[config.mk]
export PLATFORM = ihp-sg13g2
export DESIGN_NAME = encoder_pulse_conditioner
export DESIGN_NICKNAME = d
export VERILOG_FILES = /design/src/rtl/encoder_pulse_conditioner.sv
export SDC_FILE = /design/constraint.sdc
export NUM_CORES = 1
export LEC_CHECK = 0
export ABC_AREA = 1
export BUFFER_PORTS_ARGS = -buffer_cell sg13g2_buf_2
export CAP_MARGIN = 20
export CELL_PAD_IN_SITES_DETAIL_PLACEMENT = 1
export CELL_PAD_IN_SITES_GLOBAL_PLACEMENT = 2
export CORE_MARGIN = 24
export CORE_UTILIZATION = 30
export DETAILED_ROUTE_END_ITERATION = 12
export PLACE_DENSITY_LB_ADDON = 0.1
export REMOVE_ABC_BUFFERS = 1
export SYNTH_ARGS = -nofsm -noshare
export SYNTH_HDL_FRONTEND = slang
export SYNTH_SLANG_ARGS = --single-unit
[constraint.sdc]
create_clock -name CLOCK_50M -period 1.7 [get_ports CLOCK_50M]
set_input_delay 0.255 -clock CLOCK_50M [delete_from_list [all_inputs] [get_ports CLOCK_50M]]
set_output_delay 0.255 -clock CLOCK_50M [all_outputs]
set_load 0.01 [all_outputs]
[src/rtl/encoder_pulse_conditioner.sv]
// Encoder front end: 2-flop sync, glitch filter, 1x quadrature decode (4x when QUAD_X4_EN is defined).
// Latency: raw edge -> oLevelABZ in FILTER_LEN+2 cycles, -> oPulseA/oPulseZ in FILTER_LEN+3 cycles.
// Backpressure: none; strobes are single-cycle and never held off.
module encoder_pulse_conditioner #(
  parameter int FILTER_LEN   = 4,
  parameter int POS_W        = 16,
  parameter int Z_CLEARS_POS = 0
) (
  input  logic             CLOCK_50M,
  input  logic             RST_n,
  input  logic             iA_raw,
  input  logic             iB_raw,
  input  logic             iZ_raw,
  input  logic             iClear,
  output logic             oPulseA,
  output logic             oDir,
  output logic             oPulseZ,
  output logic [POS_W-1:0] oPosition,
  output logic             oQuadErr,
  output logic [2:0]       oLevelABZ
);

  localparam logic [7:0] FLT_LAST   = 8'(FILTER_LEN - 1);
  localparam logic [8:0] PRIME_LAST = 9'(FILTER_LEN + 2);
  localparam bit         Z_CLR      = (Z_CLEARS_POS != 0);

  // Channel bit order everywhere: [2] = A, [1] = B, [0] = Z.
  logic [2:0]      sync_1;
  logic [2:0]      sync_2;
  logic [2:0]      filt;
  logic [2:0]      filt_d;
  logic [2:0][7:0] flt_cnt;
  logic [8:0]      prime_cnt;
  logic            primed;

  logic a_chg;
  logic b_chg;
  logic illegal;
  logic cnt_evt;
  logic fwd;
  logic z_rise;

  always_ff @(posedge CLOCK_50M or negedge RST_n) begin
    if (!RST_n) begin
      sync_1 <= '0;
      sync_2 <= '0;
    end else begin
      sync_1 <= {iA_raw, iB_raw, iZ_raw};
      sync_2 <= sync_1;
    end
  end

  always_ff @(posedge CLOCK_50M or negedge RST_n) begin
    if (!RST_n) begin
      filt    <= '0;
      filt_d  <= '0;
      flt_cnt <= '0;
    end else begin
      filt_d <= filt;
      for (int i = 0; i < 3; i++) begin
        if (sync_2[i] != filt[i]) begin
          if (flt_cnt[i] == FLT_LAST) begin
            filt[i]    <= sync_2[i];
            flt_cnt[i] <= '0;
          end else begin
            flt_cnt[i] <= flt_cnt[i] + 8'd1;
          end
        end else begin
          flt_cnt[i] <= '0;
        end
      end
    end
  end

  // Priming outlasts the first filter pass so levels already high at reset never strobe.
  always_ff @(posedge CLOCK_50M or negedge RST_n) begin
    if (!RST_n) begin
      prime_cnt <= '0;
      primed    <= 1'b0;
    end else if (!primed) begin
      if (prime_cnt == PRIME_LAST) begin
        primed <= 1'b1;
      end else begin
        prime_cnt <= prime_cnt + 9'd1;
      end
    end
  end

  always_comb begin
    a_chg   = filt[2] ^ filt_d[2];
    b_chg   = filt[1] ^ filt_d[1];
    illegal = a_chg & b_chg;
    z_rise  = filt[0] & ~filt_d[0];
`ifdef QUAD_X4_EN
    // An A edge is forward when it lands with A != B; a B edge when it lands with A == B.
    cnt_evt = a_chg ^ b_chg;
    fwd     = a_chg ? (filt[2] ^ filt[1]) : ~(filt[2] ^ filt[1]);
`else
    cnt_evt = filt[2] & ~filt_d[2] & ~b_chg;
    fwd     = ~filt[1];
`endif
  end

  always_ff @(posedge CLOCK_50M or negedge RST_n) begin
    if (!RST_n) begin
      oPulseA   <= 1'b0;
      oPulseZ   <= 1'b0;
      oDir      <= 1'b0;
      oPosition <= '0;
      oQuadErr  <= 1'b0;
    end else begin
      oPulseA <= primed & cnt_evt;
      oPulseZ <= primed & z_rise;
      if (primed && cnt_evt) begin
        oDir <= fwd;
      end
      if (iClear) begin
        oPosition <= '0;
      end else if (Z_CLR && primed && z_rise) begin
        oPosition <= '0;
      end else if (primed && cnt_evt) begin
        oPosition <= fwd ? oPosition + POS_W'(1) : oPosition - POS_W'(1);
      end
      if (iClear) begin
        oQuadErr <= 1'b0;
      end else if (primed && illegal) begin
        oQuadErr <= 1'b1;
      end
    end
  end

  assign oLevelABZ = filt;

endmodule
[ihp-sg13g2_excerpts/config.mk]
# From ihp-sg13g2/config.mk (excerpt)
# The design's config.mk overrides what is set with ?=.
export DONT_USE_CELLS += \
sg13g2_lgcp_1 \
sg13g2_sighold \
sg13g2_slgcp_1 \
sg13g2_dfrbp_2
export MIN_ROUTING_LAYER    ?= Metal2
export MAX_ROUTING_LAYER    ?= Metal5
[ihp-sg13g2_excerpts/tech.lef]
# From ihp-sg13g2/lef/sg13g2_tech.lef (excerpt)
LAYER Metal1
  TYPE ROUTING ;
  DIRECTION HORIZONTAL ;
  PITCH 0.42 ;
  WIDTH 0.16 ;
END Metal1
LAYER Metal2
  TYPE ROUTING ;
  DIRECTION VERTICAL ;
  PITCH 0.48 ;
  WIDTH 0.20 ;
END Metal2
LAYER Metal3
  TYPE ROUTING ;
  DIRECTION HORIZONTAL ;
  PITCH 0.42 ;
  WIDTH 0.20 ;
END Metal3
LAYER Metal4
  TYPE ROUTING ;
  DIRECTION VERTICAL ;
  PITCH 0.48 ;
  WIDTH 0.20 ;
END Metal4
LAYER Metal5
  TYPE ROUTING ;
  DIRECTION HORIZONTAL ;
  PITCH 0.42 ;
  WIDTH 0.20 ;
END Metal5
# From ihp-sg13g2/lef/sg13g2_stdcell.lef (excerpt)
SITE CoreSite
  CLASS CORE ;
  SIZE 0.48 BY 3.78 ;
END CoreSite
[ihp-sg13g2_excerpts/setRC.tcl]
# From ihp-sg13g2/setRC.tcl (excerpt)
# kohm/um and pF/um, for estimates until the routed wires are extracted.
set_layer_rc -layer Metal2 -resistance 2.53519E-03 -capacitance 1.69121E-04
set_layer_rc -layer Metal3 -resistance 1.54329E-03 -capacitance 1.82832E-04
set_layer_rc -layer Metal4 -resistance 6.31424E-04 -capacitance 1.66454E-04
set_layer_rc -layer Metal5 -resistance 6.84051E-04 -capacitance 8.57431E-05
set_wire_rc -signal -resistance 2.07259E-03 -capacitance 1.73072E-04
set_wire_rc -clock -resistance 2.48603E-03 -capacitance 1.44812E-04
[ihp-sg13g2_excerpts/cells.lib]
/* Parts of the Liberty data used for synthesis and timing (excerpt, values as in the source).
   Cells: for some kinds of gate, the type with the most instances after synthesis of the first run.
   It also covers part of the worst setup path after layout of the first run. Delay tables are given
   for some arcs of that path. Where several tables fit an arc's edges, the slowest sets its delay;
   tables that set no delay on this path are left out. Further tables are examples, with their first
   few index points only. Other cells, attributes and tables are omitted. */
/* ihp-sg13g2/lib/sg13g2_stdcell_typ_1p20V_25C.lib */
library (sg13g2_stdcell_typ_1p20V_25C) {
  delay_model : table_lookup;
  capacitive_load_unit (1,pf);
  leakage_power_unit : "1pW";
  time_unit : "1ns";
  voltage_unit : "1V";
  input_threshold_pct_fall : 50;
  input_threshold_pct_rise : 50;
  nom_temperature : 25;
  nom_voltage : 1.2;
  output_threshold_pct_fall : 50;
  output_threshold_pct_rise : 50;
  slew_lower_threshold_pct_fall : 20;
  slew_lower_threshold_pct_rise : 20;
  slew_upper_threshold_pct_fall : 80;
  slew_upper_threshold_pct_rise : 80;
  operating_conditions (sg13g2_stdcell_typ_1p20V_25C) {
    process : 1;
    temperature : 25;
    voltage : 1.2;
  }
  power_lut_template (POWER_7x7ds1) {
    variable_1 : input_transition_time;
    variable_2 : total_output_net_capacitance;
  }
  lu_table_template (TIMING_DELAY_7x7ds1) {
    variable_1 : input_net_transition;
    variable_2 : total_output_net_capacitance;
  }
  power_lut_template (passive_POWER_7x1ds1) {
    variable_1 : input_transition_time;
  }
  cell (sg13g2_dfrbpq_1) {
    area : 48.9888;
    cell_leakage_power : 510.516;
    pin (Q) {
      direction : "output";
      function : "IQ";
    }
    pin (CLK) {
      direction : "input";
      capacitance : 0.00276968;
      internal_power () {
        rise_power (passive_POWER_7x1ds1) {
          index_1 ("0.0186, 0.0966, 0.174");
          values ( \
            "0.0110468, 0.0106605, 0.0106869" \
          );
        }
      }
    }
    pin (D) {
      direction : "input";
      capacitance : 0.00141962;
    }
    pin (RESET_B) {
      direction : "input";
      capacitance : 0.00508666;
    }
    ff (IQ,IQN) {
      clear : "RESET_B'";
      clocked_on : "CLK";
      next_state : "D";
    }
  }
  cell (sg13g2_nand2_1) {
    area : 7.2576;
    cell_leakage_power : 81.2456;
    pin (Y) {
      direction : "output";
      function : "!(A*B)";
      internal_power () {
        related_pin : "B";
        rise_power (POWER_7x7ds1) {
          index_1 ("0.0186, 0.0966, 0.174");
          index_2 ("0.001, 0.0234");
          values ( \
            "0.00191815, 0.00206323", \
            "0.00176814, 0.00192937", \
            "0.00188254, 0.00186873" \
          );
        }
      }
    }
    pin (A) {
      direction : "input";
      capacitance : 0.00288593;
    }
    pin (B) {
      direction : "input";
      capacitance : 0.00297812;
    }
  }
  cell (sg13g2_nand2_2) {
    area : 10.8864;
    pin (Y) {
      direction : "output";
      function : "!(A*B)";
      timing () {
        related_pin : "B";
        timing_sense : negative_unate;
        timing_type : combinational;
        cell_rise (TIMING_DELAY_7x7ds1) {
          index_1 ("0.0186, 0.0966, 0.174, 0.3294, 0.6408, 1.263, 2.5074");
          index_2 ("0.001, 0.0468, 0.078, 0.1296, 0.216, 0.36, 0.6");
          values ( \
            "0.0246127, 0.0903247, 0.133784, 0.205462, 0.325464, 0.525477, 0.858124", \
            "0.0487727, 0.133504, 0.17829, 0.250165, 0.370137, 0.570481, 0.902809", \
            "0.0611994, 0.168046, 0.21761, 0.292105, 0.412426, 0.612261, 0.945095", \
            "0.0776601, 0.22231, 0.28416, 0.370306, 0.49817, 0.700453, 1.03333", \
            "0.0970966, 0.301209, 0.384331, 0.496352, 0.649772, 0.871069, 1.21215", \
            "0.117837, 0.402762, 0.52099, 0.672913, 0.87744, 1.15228, 1.53852", \
            "0.135257, 0.528177, 0.697817, 0.918504, 1.20165, 1.57283, 2.06489" \
          );
        }
      }
    }
    pin (A) {
      direction : "input";
      capacitance : 0.00559162;
    }
    pin (B) {
      direction : "input";
      capacitance : 0.00571313;
    }
  }
  cell (sg13g2_nor2_1) {
    area : 7.2576;
    cell_leakage_power : 82.9235;
    pin (Y) {
      direction : "output";
      function : "!(A+B)";
    }
    pin (A) {
      direction : "input";
      capacitance : 0.00304068;
    }
    pin (B) {
      direction : "input";
      capacitance : 0.00291906;
    }
  }
  cell (sg13g2_nor2_2) {
    area : 10.8864;
    pin (Y) {
      direction : "output";
      function : "!(A+B)";
      timing () {
        related_pin : "A";
        timing_sense : negative_unate;
        timing_type : combinational;
        cell_rise (TIMING_DELAY_7x7ds1) {
          index_1 ("0.0186, 0.0966, 0.174, 0.3294, 0.6408, 1.263, 2.5074");
          index_2 ("0.001, 0.0234, 0.039, 0.0648, 0.108, 0.18, 0.3");
          values ( \
            "0.0393946, 0.106203, 0.15156, 0.226241, 0.351065, 0.55913, 0.905332", \
            "0.0627281, 0.136898, 0.183051, 0.258155, 0.383367, 0.591488, 0.938075", \
            "0.0745904, 0.16073, 0.209575, 0.286174, 0.411712, 0.620061, 0.966714", \
            "0.0886413, 0.198483, 0.254663, 0.338018, 0.468399, 0.678387, 1.02547", \
            "0.103554, 0.253653, 0.325128, 0.424193, 0.570256, 0.792368, 1.14477", \
            "0.12346, 0.326083, 0.422011, 0.551189, 0.728166, 0.984079, 1.36435", \
            "0.151259, 0.4223, 0.551574, 0.725507, 0.961217, 1.27751, 1.72753" \
          );
        }
      }
    }
    pin (A) {
      direction : "input";
      capacitance : 0.00580332;
    }
    pin (B) {
      direction : "input";
      capacitance : 0.00560432;
    }
  }
  cell (sg13g2_o21ai_1) {
    area : 9.072;
    cell_leakage_power : 126.64;
    pin (Y) {
      direction : "output";
      function : "!((A1+A2)*B1)";
    }
    pin (A1) {
      direction : "input";
      capacitance : 0.00337155;
    }
    pin (A2) {
      direction : "input";
      capacitance : 0.0033406;
    }
    pin (B1) {
      direction : "input";
      capacitance : 0.00320963;
    }
  }
  cell (sg13g2_xnor2_1) {
    area : 14.5152;
    pin (Y) {
      direction : "output";
      function : "!(A^B)";
      timing () {
        related_pin : "A";
        timing_sense : positive_unate;
        timing_type : combinational;
        when : "B";
        cell_fall (TIMING_DELAY_7x7ds1) {
          index_1 ("0.0186, 0.0966, 0.174, 0.3294, 0.6408, 1.263, 2.5074");
          index_2 ("0.001, 0.0234, 0.039, 0.0648, 0.108, 0.18, 0.3");
          values ( \
            "0.071193, 0.16795, 0.232227, 0.338121, 0.51493, 0.809684, 1.30039", \
            "0.106734, 0.203694, 0.26812, 0.374088, 0.551458, 0.84564, 1.33683", \
            "0.130174, 0.227612, 0.291968, 0.397946, 0.575111, 0.869976, 1.36067", \
            "0.163839, 0.262362, 0.326809, 0.43271, 0.609731, 0.904456, 1.39557", \
            "0.210486, 0.31224, 0.376005, 0.482153, 0.658833, 0.953468, 1.44452", \
            "0.269102, 0.378545, 0.442499, 0.54727, 0.723865, 1.01858, 1.50942", \
            "0.341313, 0.465667, 0.529794, 0.635591, 0.811128, 1.10565, 1.59615" \
          );
        }
      }
    }
    pin (A) {
      direction : "input";
      capacitance : 0.00562179;
    }
    pin (B) {
      direction : "input";
      capacitance : 0.00508831;
    }
  }
}
======== After elaboration in Yosys (flattened, before gate mapping) ========
Index checks and enable logic that the tools add are counted.
word-level totals
  flip-flop bits (word level) ............. 66
  latch bits .............................. 0
  bits in writable memories ............... 0
  memory bits (read-only) ................. 0
  input port bits ......................... 6
  memories kept ........................... 0
cells by class
  add/sub/neg operators ................... 6
  $mul .................................... 0
  divide/modulo/power cells ............... 0
  order comparisons ....................... 0
  equal/unequal tests ..................... 7
  shift operators ......................... 0
  muxes and demuxes ....................... 13
  bitwise gates (word level) .............. 14
  reductions and logical operators ........ 8
operators with widths
  kind                   number
  $mux 16                3
  $mux 8                 6
  $add 8x1->8 const B    3
  $eq 8x2->1 const B     3
  $add 16x1->16 const B  1
  $sub 16x1->16 const B  1
  $add 9x1->9 const B    1
  $eq 9x3->1 const B     1
  $reduce_and 2->1       4
  $and 1x1->1            6
  $not 1->1              6
  $mux 1                 4
  $reduce_bool 2->1      2
  $ne 1x1->1             3
  $logic_and 1x1->1      2
  $xor 1x1->1            2

======== Logic depth before layout (Yosys ltp) ========
Gate-level depths: netlist of the first run.
  depth after elaboration ................. 6
  mapped depth ............................ 19
  depth with buffers taken out ............ 18

======== Worst setup path after synthesis of the first run ========
OpenSTA, ideal clock, no wires.
  kind .................................... register to register
  from .................................... register filt[1], in the netlist oLevelABZ[1]
  to ...................................... register oPosition[14]
  setup time .............................. 119 ps
  arrival ................................. 1435 ps
  required time ........................... 1581 ps
  slack ................................... 146 ps
  stages on the path, launching flop included .. 19
  cells stage by stage .................... dfrbpq_1 -> buf_16 -> nor2_1 -> o21ai_1 -> nand3_1 -> nand2_2 -> nand3_1 -> nand2_2 -> nand3_1 -> nand2_2 -> nand3_1 -> nand2_2 -> nand3_1 -> nand2_2 -> nand3_1 -> nand2_1 -> nand2_1 -> nand3_1 -> nand2_1
on the way
  longest elaborated chain between the ends .. 5
  elaborated cells between the ends (all ways) .. 8
  those cells by class .................... mux: 3; bitwise: 3; reduce/logical: 2
RTL lines
  item                                RTL line  source
  start: declaration                  30        logic [2:0] filt;
  start signal: indexed assignment    63        filt[i] <= sync_2[i];
  $xor 1x1->1                         91        b_chg = filt[1] ^ filt_d[1];
  $not 1->1                           99        cnt_evt = filt[2] & ~filt_d[2] & ~b_chg;
  $and 1x1->1                         99
  $logic_and 1x1->1                   121       end else if (primed && cnt_evt) begin
  $reduce_bool 2->1 (no source line)  n/a
  end signal: assignment              122       oPosition <= fwd ? oPosition + POS_W'(1) : oPosition - POS_W'(1);
  end: declaration                    18        output logic [POS_W-1:0] oPosition,
Parallel ways exist; a longest one is shown, timed or not. The select of a mux whose other input is x is not followed.
A chain may end at the register's enable or synchronous reset.

======== Worst setup path after layout of the first run ========
  from .................................... register filt[1], in the netlist oLevelABZ[1]
  to ...................................... register oPosition[15]
The elaborated chain is that of the path after synthesis.

======== Cells and area after synthesis of the first run, for the excerpt's cell types ========
cells by type
  cell type                      number  total area (µm²)
  dfrbpq_1                       66      3233.3
  nand2_1                        56      406.4
  nor2_1                         44      319.3
  o21ai_1                        37      335.7
  xnor2_1                        9       130.6
  nand2_2                        7       76.2
  nor2_2                         2       21.8
  types not in the excerpt (17)  132     1284.6
  all cells                      353     5807.9

======== Slew, load and delay along the final worst setup path of the first run ========
Extracted parasitics: loads include the wires, and delays are computed at the effective capacitance, not at the whole load.
launch
  kind .................................... register to register
  launch clock arrival .................... 0.2875 ns
arc by arc
  cell type  arc       edges         wire delay to the input (ns)  input transition (ns)  fanout  output load (pF)  arc delay (ns)
  dfrbpq_2   CLK to Q  rise to fall  0.0000                        0.0273                 2       0.0135            0.1880
  buf_8      A to X    fall to fall  0.0001                        0.0339                 8       0.0389            0.0835
  xnor2_1    A to Y    fall to fall  0.0006                        0.0295                 2       0.0109            0.1189
  nor2_2     A to Y    fall to rise  0.0002                        0.0810                 2       0.0126            0.0958
  nand2_2    A to Y    rise to fall  0.0001                        0.0733                 1       0.0070            0.0576
  nand2_2    A to Y    fall to rise  0.0001                        0.0419                 3       0.0120            0.0436
  nand3_1    A to Y    rise to fall  0.0001                        0.0435                 1       0.0071            0.0902
  nand2_2    A to Y    fall to rise  0.0001                        0.0873                 3       0.0147            0.0628
  nand3_1    B to Y    rise to fall  0.0001                        0.0502                 1       0.0060            0.0947
  nand2_2    A to Y    fall to rise  0.0000                        0.0798                 3       0.0123            0.0559
  nand4_1    A to Y    rise to fall  0.0001                        0.0456                 1       0.0074            0.1181
  nand2_2    B to Y    fall to rise  0.0001                        0.1237                 3       0.0122            0.0756
  nand3_1    A to Y    rise to fall  0.0002                        0.0549                 1       0.0071            0.0944
  nand2_2    A to Y    fall to rise  0.0001                        0.0953                 3       0.0114            0.0591
  nand3_1    A to Y    rise to fall  0.0001                        0.0458                 2       0.0075            0.0935
  nand2_1    A to Y    fall to rise  0.0001                        0.0978                 1       0.0034            0.0532
  nand2_1    A to Y    rise to fall  0.0000                        0.0399                 1       0.0039            0.0493
  nand3_1    A to Y    fall to rise  0.0000                        0.0426                 1       0.0044            0.0436
  nand2_1    A to Y    rise to fall  0.0000                        0.0437                 1       0.0024            0.0435
end of the path
  arrival ................................. 1.8111 ns
  required time ........................... 1.8744 ns
  slack ................................... 0.0634 ns

==> results of run 1 <==
==> per-stage QoR <==
step                      total power, mW  hold slack [ns]  TNS, ns  setup WS (ns)
after global placement               4.00            0.185   -0.211        -0.0847
after CTS                            6.06           0.0313        0         0.0148
after floorplan                      3.45            0.184    -1.22         -0.336
after detailed placement             4.00            0.185  -0.0777        -0.0225
after global routing                 6.38           0.0239   -0.309         -0.114
final                                6.06           0.0514        0         0.0633
==> synth_stat cells <==
library cell	instances
nand3b_1	1
inv_1	33
xor2_1	19
nand4_1	2
buf_8	2
and2_1	5
mux2_1	1
buf_4	2
nand2_1	56
nor3_1	25
dfrbpq_1	66
buf_16	1
nor4_1	6
nand2b_1	3
xnor2_1	9
nand3_1	18
buf_1	2
nor2b_1	7
nand2_2	7
nor2_1	44
o21ai_1	37
a21oi_1	4
a21o_1	1
nor2_2	2
==> cell families (layout without fill, tap and decap cells) <==
family	Yosys count	count (layout)	synth area share
simple gates	176	176	0.250
flops	66	66	0.557
compound gates	42	42	0.0662
buf+inv	40	136	0.0544
xor+xnor	28	28	0.0700
mux	1	1	0.00312
==> sequential cells by signal, summed over array words and instances, names as in the netlist <==
| signal | count |
|---|---|
| primed | 1 |
| oDir | 1 |
| sync_2 | 3 |
| oPosition | 16 |
| sync_1 | 3 |
| prime_cnt | 9 |
| oPulseZ | 1 |
| oQuadErr | 1 |
| filt_d | 3 |
| oLevelABZ | 3 |
| oPulseA | 1 |
| flt_cnt | 24 |
==> what timing repair did <==
action,CTS,global route
pin swaps,0,7
setup endpoints to repair,7,15
setup buffers,0,13
gates resized for setup,1,10
==> report_power, final <==
| group | switching (mW) | internal [mW] | total (mW) |
|---|---|---|---|
| clock network | 0.592 | 1.43 | 2.02 |
| registers | 0.156 | 2.51 | 2.67 |
| logic | 0.790 | 0.577 | 1.37 |
==> final timing paths <==
check / startpoint / end / cells after the start
min: iA_raw / sync_1[2]$_DFF_PN0_ / 1
max reg2reg: oLevelABZ[1]$_DFFE_PN0P_ / oPosition[15]$_DFFE_PN0P_ / 18
max in group asynchronous: RST_n / oPulseZ$_DFF_PN0_ / 3
min reg2reg: sync_1[2]$_DFF_PN0_ / sync_2[2]$_DFF_PN0_ / 0
max: oLevelABZ[1]$_DFFE_PN0P_ / oPosition[15]$_DFFE_PN0P_ / 18
min in group asynchronous: RST_n / oPosition[13]$_DFFE_PN0P_ / 1
==> routing by layer <==
metal / vias to the layer above / track usage
Metal1: 1387 / -
Metal2: 1165 / 0.106
Metal3: 9 / 0.0734
Metal4: 0 / 0
Metal5: - / 0
==> final cells by class <==
| class | count | area (µm²) | share of cell area |
|---|---|---|---|
| Inverter | 33 | 180 | 0.0251 |
| Clock inverter | 14 | 76.2 | 0.0107 |
| Clock buffer | 17 | 749 | 0.105 |
| Multi-Input combinational cell | 247 | 2280 | 0.319 |
| Timing Repair Buffer | 72 | 622 | 0.0871 |
| Sequential cell | 66 | 3240 | 0.453 |
==> summary.txt, run 1 <==
Run status
  • Status: finished with violations
  • Failing checks: max-fanout violations

Clock tree
  • H-tree depth: 4
  • TritonCTS clock tree: built
  • Root buffer selected by CTS: buf_8
  • CTS clock-pin slew for the worst setup and hold paths: 0.03 ns
  • Total CTS buffers: 17
  • Post-CTS Hold Fix Bufs: 0
  • CTS Buffer Depth: 2
  • Clock latency on the worst-skew pair: roughly 0.29 ns
  • Sink Count: 66

Power and ir drop
  • Power Density: roughly 850 nW/µm²
  • Lkg Pwr: between 700 and 800 nW
  • Worst VDD drop: 10200 µV

Worst setup path
  • R2R Setup Slk: between 0.06 and 0.07 ns
  • WP buf/inv: 1
  • Worst setup SP type: register
  • Crit Path Class: register to register
  • Critical path's slowest cell: dfrbpq_2
  • Critical-path cell list: buf_8 > xnor2_1 > nor2_2 > nand2_2 > nand2_2 > nand3_1 > nand2_2 > nand3_1 > nand2_2 > nand4_1 > nand2_2 > nand3_1 > nand2_2 > nand3_1 > nand2_1 > nand2_1 > nand3_1 > nand2_1
  • Crit-path leading delay family: simple AND/OR/NAND/NOR gates
  • Critical Path Fanout Max: 8
  • Data required time of the worst path: about 1.9 ns
  • Endpoint class of the critical path: register
  • Critical Path Max Stage Delay: 0.19 ns
  • CP dominant cell by count: nand2_2
  • CP arrival: around 1.8 ns

Die
  • CORE AREA: 18900 µm²
  • Row count: 36
  • Die height: ~190 µm
  • IO Pins: 29
  • # Taps: 0
  • Die footprint: roughly 35000 µm²
  • Die span in x: 187 µm
  • Starting density of the core: 0.308

Drt
  • Final wirelength: between 10 and 15 mm
  • DRC: 0
  • Vias: approximately 2600
  • Routed WL per cell: ~24 µm
  • Post-route ant nets: 0
  • DRT Metal2 WL: about 5.7 mm
  • Initial drt markers: a little under 90
  • Top Layer Used: Metal4
  • Metal3 routed WL: around 5 mm
  • Routed Metal4 length: around 78 µm
  • First-pass DRT Iterations: 4
  • DR vias/cell: 5.70

STA
  • Max Freq: between 0.6 and 0.7 GHz
  • Fin crit share: 0.963
  • Clock skew: 0.00378 ns
  • Setup violators final: 0
  • RSZ-0062 raised after global routing: true
  • Worst Max-Slew Pin Slew: between 0.3 and 0.4 ns
  • Hold Fails Final Rpt: 0
  • Pins over their fanout limit: 1
  • Final Critical Period: 1.64 ns
  • Worst slew margin: 0.864
  • Final-report max-slew violation count: 0

Place
  • PortBufs: 28
  • Post-placement cell area: between 6000 and 7000 µm²
  • DP HPWL: 8.04 mm
  • Placed Cells: 405
  • RePlAce Congestion: about 0.45

Layout
  • Fraction of layout instances using a drive strength above 1: 0.156
  • Post-route insts no fill: roughly 450
  • Commonest non-fill, non-tap cell in the layout: dfrbpq_1
  • Commonest non-fill, non-tap cells in the layout: 64 x dfrbpq_1, 52 x nand2_1, 47 x inv_1
  • Fin area: just over 7000 µm²
  • Final-layout fill cell count: 1311
  • Final Core Density: 0.379
  • Final #Nets: around 440
  • Syn-to-layout area delta: 23.0%
  • ANT cells: 0

Synthesis
  • Avg Synthesized Cell Area: between 15 and 20 µm²
  • Seq cells post-synth: 66
  • Netlist Area Pre-Place: a little under 6000 µm²
  • Post-synth top area share: 0.557
  • Synthesis Warnings: 1
  • Cell count after synthesis: ~350
  • Yosys cell types: 24
  • Largest cells by area after synthesis: dfrbpq_1 56%, nand2_1 7.0%, o21ai_1 5.8%
  • Seq/Total Area, Yosys: 0.557
  • Leading area contributor after synthesis: dfrbpq_1

Global route
  • Tot GR Track Use: 0.0440
  • Initial antenna violation count: 0
  • Vias in the first global route: 2777
  • First-pass GRT wire length: approximately 17 mm
  • Largest net degree at the start of global routing: 17
  • Total grt overflow: 0

Min path
  • HP Class: primary input to register

Job
  • Maxcap violations: 0
Power figures use the tool's default switching activity.
==> run 2, diff against run 1 <==
==> constraint.sdc (replaced) <==
create_clock -name CLOCK_50M -period 1.8 [get_ports CLOCK_50M]
set_input_delay 0.27 -clock CLOCK_50M [delete_from_list [all_inputs] [get_ports CLOCK_50M]]
set_output_delay 0.27 -clock CLOCK_50M [all_outputs]
set_load 0.01 [all_outputs]
==> run 2 against run 1 <==
Effect of this change:
- the flow still finishes with violations (max-fanout violations)
- worst setup slack improved by 0.070 ns
- first-iteration DRC count fell by 16%
- count of clock-buffer cells in the layout did not move
- register-to-register slack improved by 0.07 ns
- hold slack improved by 0.017 ns
- sequential power fell by 5%
- highest routed layer unchanged
==> summary.txt, run 2 (synthesis results as in run 1) <==
Layout
  • Final #Nets: 434 (-2.0%)
  • Commonest non-fill, non-tap cell in the layout: dfrbpq_1
  • Biggest register: flt_cnt
  • Commonest non-fill, non-tap cells in the layout: 63 x dfrbpq_1, 54 x nand2_1, 47 x inv_1
  • ANT cells: 0 (unchanged)
  • Fin area: 7070 µm² (-0.99%)
  • Max FFs per register: 24 (unchanged)
  • Sequential standard cell area: 3240 µm² (about the same)
  • Syn-to-layout area delta: 21.8%
  • Largest registers: flt_cnt x24, oPosition x16, prime_cnt x9
  • Fraction of layout instances using a drive strength above 1: 0.148 (-0.00817)
  • Area of the multi-input gates: 2270 µm² (-0.48%)
  • Final-layout fill cell count: 1329 (+1.4%)

Power and ir drop
  • Psw: 1.42 mW (-7.9%)
  • Int Pwr: 4.24 mW (-6.1%)
  • Worst VDD drop: 8470 µV (-17%)
  • Sw Ratio: 0.250 (-0.00357)
  • Power Density: 800 nW/µm² (-5.6%)
  • Part of the power in the clock network: 0.336 (+0.002)
  • Combinational share of power: 0.217 (-0.009)
  • Seq pwr share: 0.446 (+0.006)
  • Lkg Pwr: 744 nW (+0.28%)

Drt
  • Final wirelength: 10.5 mm (-2.6%)
  • DRT Metal2 WL: 5.46 mm (-4.2%)
  • Initial drt markers: 74 (-16%)
  • First-pass DRT Iterations: 4 (unchanged)
  • Routed Metal4 length: 38 µm (-51%)
  • DR vias/cell: 5.66 (-0.74%)
  • Vias: 2491 (-2.7%)
  • Post-route ant nets: 0 (unchanged)
  • Metal3 routed WL: 5.03 mm (+0.14%)
  • Routed WL per cell: 23.9 µm (-0.56%)
  • DRC: 0 (unchanged)

STA
  • Fin crit share: 0.926 (-0.0368)
  • RSZ-0062 raised after global routing: true
  • Max Freq: 0.600 GHz (-1.8%)
  • Setup violators final: 0 (unchanged)
  • Worst slew margin: 0.825 (-0.0394)
  • Hold Slack: 0.0685 ns (+0.0171 ns)
  • Final-report max-slew violation count: 0 (unchanged)
  • Fin worst setup slack: 0.133 ns (+0.0700 ns)
  • Final Critical Period: 1.67 ns (+0.0300 ns)
  • Clock skew: 0.00258 ns (-0.00120 ns)
  • Worst Max-Slew Pin Slew: 0.439 ns (+0.0987 ns)
  • Hold Fails Final Rpt: 0 (unchanged)
  • Pins over their fanout limit: 1 (unchanged)
  • Sum Neg Setup Slack: 0 ns (unchanged)

Global route
  • Largest net degree at the start of global routing: 17 (unchanged)
  • Initial antenna violation count: 0 (unchanged)
  • Total grt overflow: 0 (unchanged)
  • First-pass GRT wire length: 17.2 mm (-0.38%)
  • Tot GR Track Use: 0.0442 (+0.000171)
  • Vias in the first global route: 2766 (-0.40%)

Worst setup path
  • Reg-to-reg endpoint: oPosition[15]$_DFFE_PN0P_
  • Depth of the worst register-to-register path: 15 (-3)
  • Worst r2r src: oLevelABZ[1]$_DFFE_PN0P_
  • CP dominant cell by count: nand3_1
  • CP arrival: 1.84 ns (+0.03 ns)
  • WP buf/inv: 3 (+2)
  • Crit-path leading delay family: simple AND/OR/NAND/NOR gates
  • Endpoint class of the critical path: register
  • Crit Path Class: register to register
  • R2R Setup Slk: 0.13 ns (+0.07 ns)
  • Worst setup SP type: register
  • Data required time of the worst path: 1.97 ns (+0.10 ns)
  • Critical-path cell list: buf_8 > buf_8 > buf_1 > xor2_1 > nand3_1 > nand2_2 > nand4_1 > nand2_2 > nand3_1 > nand2_2 > nand3_1 > nand2_1 > nand2_1 > nand3_1 > nand2_1
  • Critical Path Fanout Max: 8 (unchanged)
  • Critical path's slowest cell: xor2_1
  • Critical Path Max Stage Delay: 0.22 ns (+0.03 ns)

Place
  • DP Worst Slack: 0.0874 ns (+0.110 ns)
  • Post-placement cell area: 6170 µm² (-0.29%)
  • PortBufs: 28 (unchanged)
  • DP HPWL: 7.82 mm (-2.7%)
  • RePlAce Congestion: 0.457 (+0.62%)

Clock tree
  • Root buffer selected by CTS: buf_8
  • H-tree depth: 4 (unchanged)
  • TritonCTS clock tree: built
  • CTS Buffer Depth: 2 (unchanged)
  • Total CTS buffers: 17 (unchanged)
  • CTS clock-pin slew for the worst setup and hold paths: 0.03 ns (about the same)
  • Clock latency on the worst-skew pair: 0.29 ns (about the same)
  • Sink Count: 66 (unchanged)

Die
  • # Taps: 0 (unchanged)
  • Starting density of the core: 0.308 (unchanged)
  • IO Pins: 29 (unchanged)
  • Die height: 187 µm (unchanged)
  • Die footprint: 35000 µm² (unchanged)
  • Row count: 36 (unchanged)
  • Die span in x: 187 µm (unchanged)
  • CORE AREA: 18900 µm² (unchanged)

Min path
  • Hold depth: 1 (unchanged)
  • WHS Endpoint: sync_1[0]$_DFF_PN0_
  • HP Start: iZ_raw
  • HP Class: primary input to register

Run status
  • Status: finished with violations
  • Failing checks: max-fanout violations

Job
  • Maxcap violations: 0 (unchanged)
[run 2: changes by cell type in the layout (fill, tap and decap cells not counted)]
cell      before  now
buf_4          1    0
buf_1         36   30
nor2_2         4    3
nand2_2       11    9
buf_2         33   30
nand2_1       52   54
nor2_1        42   43
buf_8          3    4
dfrbpq_1      64   63
dfrbpq_2       2    3
[run 2: layer usage]
| layer | GRT usage | up-vias | share of wire |
|---|---|---|---|
| Metal3 | 0.0757 | 10 | 0.48 |
| Metal4 | 0 | 0 | 0.0036 |
| Metal2 | 0.104 | 1113 | 0.52 |
| Metal1 | - | 1368 | - |
| Metal5 | 0 | - | 0 |
[run 2: worst reg2reg max path, stage delays in order (launching register included)]
cell and delay (ns):
dfrbpq_2 0.19, buf_8 0.08, buf_8 0.08, buf_1 0.15, xor2_1 0.22, nand3_1 0.13
nand2_2 0.06, nand4_1 0.13, nand2_2 0.08, nand3_1 0.09, nand2_2 0.06, nand3_1 0.09
nand2_1 0.06, nand2_1 0.05, nand3_1 0.04, nand2_1 0.04
[run 2: power groups by stage]
stage	clock network, mW	registers [mW]	logic, mW
after global placement	0	2.54	1.22
after floorplan	0	2.60	0.659
final	1.90	2.53	1.23
after CTS	1.95	2.53	1.23
after detailed placement	0	2.54	1.22
after global routing	2.02	2.56	1.40
[run 2: through the flow]
stage | util | instances | total power, mW
detailed placement | 0.327 | 401 | 3.76
CTS | 0.371 | 432 | 5.71
global route | 0.375 | 440 | 5.98
global placement | 0.327 | 401 | 3.75
floorplan | - | 346 | 3.26
finish | 0.375 | 440 | 5.66
[run 2: cell type report]
| cell class | instances | share of cell area |
|---|---|---|
| Clock buffer | 17 | 0.106 |
| Clock inverter | 14 | 0.0108 |
| Inverter | 33 | 0.0254 |
| Multi-Input combinational cell | 247 | 0.321 |
| Sequential cell | 66 | 0.458 |
| Timing Repair Buffer | 63 | 0.0793 |
[run 2: worst max path at each step]
stage	start	cells past startpoint	to
2_1_floorplan	oLevelABZ[1]$_DFFE_PN0P_	16	oPosition[14]$_DFFE_PN0P_
3_3_place_gp	oLevelABZ[1]$_DFFE_PN0P_	18	oPosition[14]$_DFFE_PN0P_
3_5_place_dp	oLevelABZ[1]$_DFFE_PN0P_	15	oPosition[15]$_DFFE_PN0P_
4_1_cts	oLevelABZ[1]$_DFFE_PN0P_	15	oPosition[15]$_DFFE_PN0P_
5_1_grt	oLevelABZ[1]$_DFFE_PN0P_	18	oPosition[14]$_DFFE_PN0P_
6_report	oLevelABZ[1]$_DFFE_PN0P_	15	oPosition[15]$_DFFE_PN0P_
[run 2: repair_timing]
| action | in CTS | in global routing |
|---|---|---|
| hold buffers | 0 | 0 |
| setup endpoints to repair | 0 | 3 |
| setup buffers | 0 | 8 |
| resized for setup | 0 | 7 |
==> run 3, diff against run 2 <==
--- a/config.mk
+++ b/config.mk
@@ -14,6 +14,7 @@
 export CORE_UTILIZATION = 30
 export DETAILED_ROUTE_END_ITERATION = 12
 export PLACE_DENSITY_LB_ADDON = 0.1
+export RECOVER_POWER = 50
 export REMOVE_ABC_BUFFERS = 1
 export SYNTH_ARGS = -nofsm -noshare
 export SYNTH_HDL_FRONTEND = slang
==> run 3 against run 2 <==
Effect of this change:
- the flow still finishes with violations (max-fanout violations)
- count of clock-buffer cells in the layout is the same
- sequential power is essentially flat
- first-iteration DRC count unchanged
- critical path depth stayed put
- worst setup slack hardly changed
- register-to-register slack about the same
- maximum frequency did not move
- non-clock buffer count stayed put
- die area did not move
- combinational power hardly changed
- core utilization about the same
- clock skew stayed put
- largest cell class unchanged
==> summary.txt, run 3 (synthesis results as in run 1) <==
Drt
  • Routed WL per cell: 23.9 µm (about the same)
  • Initial drt markers: 74 (unchanged)
  • DRC: 0 (unchanged)
  • DR vias/cell: 5.67 (about the same)
  • First-pass DRT Iterations: 4 (unchanged)
  • Vias: 2493 (+0.080%)
  • Final wirelength: 10.5 mm (about the same)
  • Post-route ant nets: 0 (unchanged)

Place
  • PortBufs: 28 (unchanged)
  • Post-placement cell area: 6170 µm² (unchanged)
  • RePlAce Congestion: 0.457 (unchanged)
  • DP HPWL: 7.82 mm (unchanged)

Layout
  • Final #Nets: 434 (unchanged)
  • Fin area: 7070 µm² (about the same)
  • Final-layout fill cell count: 1328 (-0.075%)
  • Syn-to-layout area delta: 21.7% (about the same)
  • ANT cells: 0 (unchanged)
  • Max FFs per register: 24 (unchanged)
  • Largest registers: flt_cnt x24, oPosition x16, prime_cnt x9
  • Commonest non-fill, non-tap cells in the layout: 63 x dfrbpq_1, 54 x nand2_1, 47 x inv_1
  • Fraction of layout instances using a drive strength above 1: 0.143 (-0.00455)
  • Biggest register: flt_cnt
  • Commonest non-fill, non-tap cell in the layout: dfrbpq_1

Job
  • Maxcap violations: 0 (unchanged)

STA
  • Final Critical Period: 1.67 ns (+0.00000100 ns)
  • Hold Fails Final Rpt: 0 (unchanged)
  • Fin crit share: 0.926 (about the same)
  • Final-report max-slew violation count: 0 (unchanged)
  • Pins over their fanout limit: 1 (unchanged)
  • Worst Max-Slew Pin Slew: 0.439 ns (unchanged)
  • RSZ-0062 raised after global routing: true
  • Worst slew margin: 0.825 (unchanged)
  • Clock skew: 0.00258 ns (unchanged)
  • Max Freq: 0.600 GHz (unchanged)
  • Setup violators final: 0 (unchanged)

Power and ir drop
  • Power Density: 800 nW/µm² (about the same)
  • Lkg Pwr: 744 nW (about the same)
  • Worst VDD drop: 8470 µV (about the same)
  • Total power: 5.66 mW (about the same)

Clock tree
  • Root buffer selected by CTS: buf_8
  • Sink Count: 66 (unchanged)
  • TritonCTS clock tree: built
  • Clock latency on the worst-skew pair: 0.29 ns (about the same)
  • Total CTS buffers: 17 (unchanged)
  • CTS clock-pin slew for the worst setup and hold paths: 0.03 ns (about the same)
  • Post-CTS Hold Fix Bufs: 0 (unchanged)
  • H-tree depth: 4 (unchanged)
  • CTS Buffer Depth: 2 (unchanged)

Die
  • Die span in x: 187 µm (unchanged)
  • CORE AREA: 18900 µm² (unchanged)
  • # Taps: 0 (unchanged)
  • IO Pins: 29 (unchanged)
  • Die footprint: 35000 µm² (unchanged)
  • Die height: 187 µm (unchanged)
  • Starting density of the core: 0.308 (unchanged)
  • Row count: 36 (unchanged)

Global route
  • First-pass GRT wire length: 17.2 mm (unchanged)
  • Initial antenna violation count: 0 (unchanged)
  • Largest net degree at the start of global routing: 17 (unchanged)
  • Tot GR Track Use: 0.0442 (unchanged)
  • Total grt overflow: 0 (unchanged)
  • Vias in the first global route: 2766 (unchanged)

Worst setup path
  • Critical path's slowest cell: xor2_1
  • CP arrival: 1.84 ns (about the same)
  • Crit Path Class: register to register
  • Critical-path cell list: buf_8 > buf_8 > buf_1 > xor2_1 > nand3_1 > nand2_2 > nand4_1 > nand2_2 > nand3_1 > nand2_2 > nand3_1 > nand2_1 > nand2_1 > nand3_1 > nand2_1
  • Data required time of the worst path: 1.97 ns (about the same)
  • Critical Path Fanout Max: 8 (unchanged)
  • Critical Path Max Stage Delay: 0.22 ns (about the same)
  • Worst setup SP type: register
  • Endpoint class of the critical path: register
  • CP dominant cell by count: nand3_1

Min path
  • HP Class: primary input to register

Run status
  • Status: finished with violations
  • Failing checks: max-fanout violations
[run 3: changes by cell type in the layout (fill, tap and decap cells not counted)]
cell   before  now
buf_1      30   32
buf_2      30   28
[run 3: what timing repair did]
action / CTS / global route
setup buffers: 0 / 8
resized for setup: 0 / 7
endpoints found under the setup margin: 0 / 3
[run 3: cell type report]
cell class / count / area (µm²) / area share
clock buffer: 17 / 749 / 0.106
sequential: 66 / 3240 / 0.458
clock inverter: 14 / 76.2 / 0.0108
timing repair buffer: 63 / 557 / 0.0788
multi-input combinational: 247 / 2270 / 0.321
inverter: 33 / 180 / 0.0254
[run 3: critical path: cells and delay by family (launching register included)]
kind          cells  cell delay [ns]
buf+inv           3             0.31
xor+xnor          1             0.22
simple gates     11             0.83
flops             1             0.19
[run 3: metrics by stage]
stage / setup WS (ns) / utilization / hold slack [ns] / instances / TNS [ns]
6_report: 0.133 / 0.375 / 0.0685 / 440 / 0
5_1_grt: -0.0434 / 0.375 / 0.0392 / 440 / -0.0595
4_1_cts: 0.0926 / 0.371 / 0.0491 / 432 / 0
3_5_place_dp: 0.0874 / 0.327 / 0.185 / 401 / 0
3_3_place_gp: 0.112 / 0.327 / 0.185 / 401 / 0
2_1_floorplan: -0.236 / - / 0.184 / 346 / -0.656
[run 3: path summary, 6_finish.rpt]
kind,from,end,slack [ns],cells after the start
max,oLevelABZ[1]$_DFFE_PN0P_,oPosition[15]$_DFFE_PN0P_,0.13,15
min reg2reg,sync_1[2]$_DFF_PN0_,sync_2[2]$_DFF_PN0_,0.19,0
min,iZ_raw,sync_1[0]$_DFF_PN0_,0.07,1
min in group asynchronous,RST_n,flt_cnt[11]$_DFF_PN0_,0.26,1
max reg2reg,oLevelABZ[1]$_DFFE_PN0P_,oPosition[15]$_DFFE_PN0P_,0.13,15
max in group asynchronous,RST_n,oLevelABZ[2]$_DFFE_PN0P_,1.04,3
[run 3: layer usage]
metal   routed length [µm]  track usage
Metal3                5030       0.0757
Metal2                5460        0.104
Metal4                  38            0
Metal5                   0            0
[run 3: power by group]
part	internal, mW	total [mW]	switching (mW)
sequential	2.37	2.52	0.153
clock	1.35	1.90	0.552
combinational	0.518	1.23	0.712
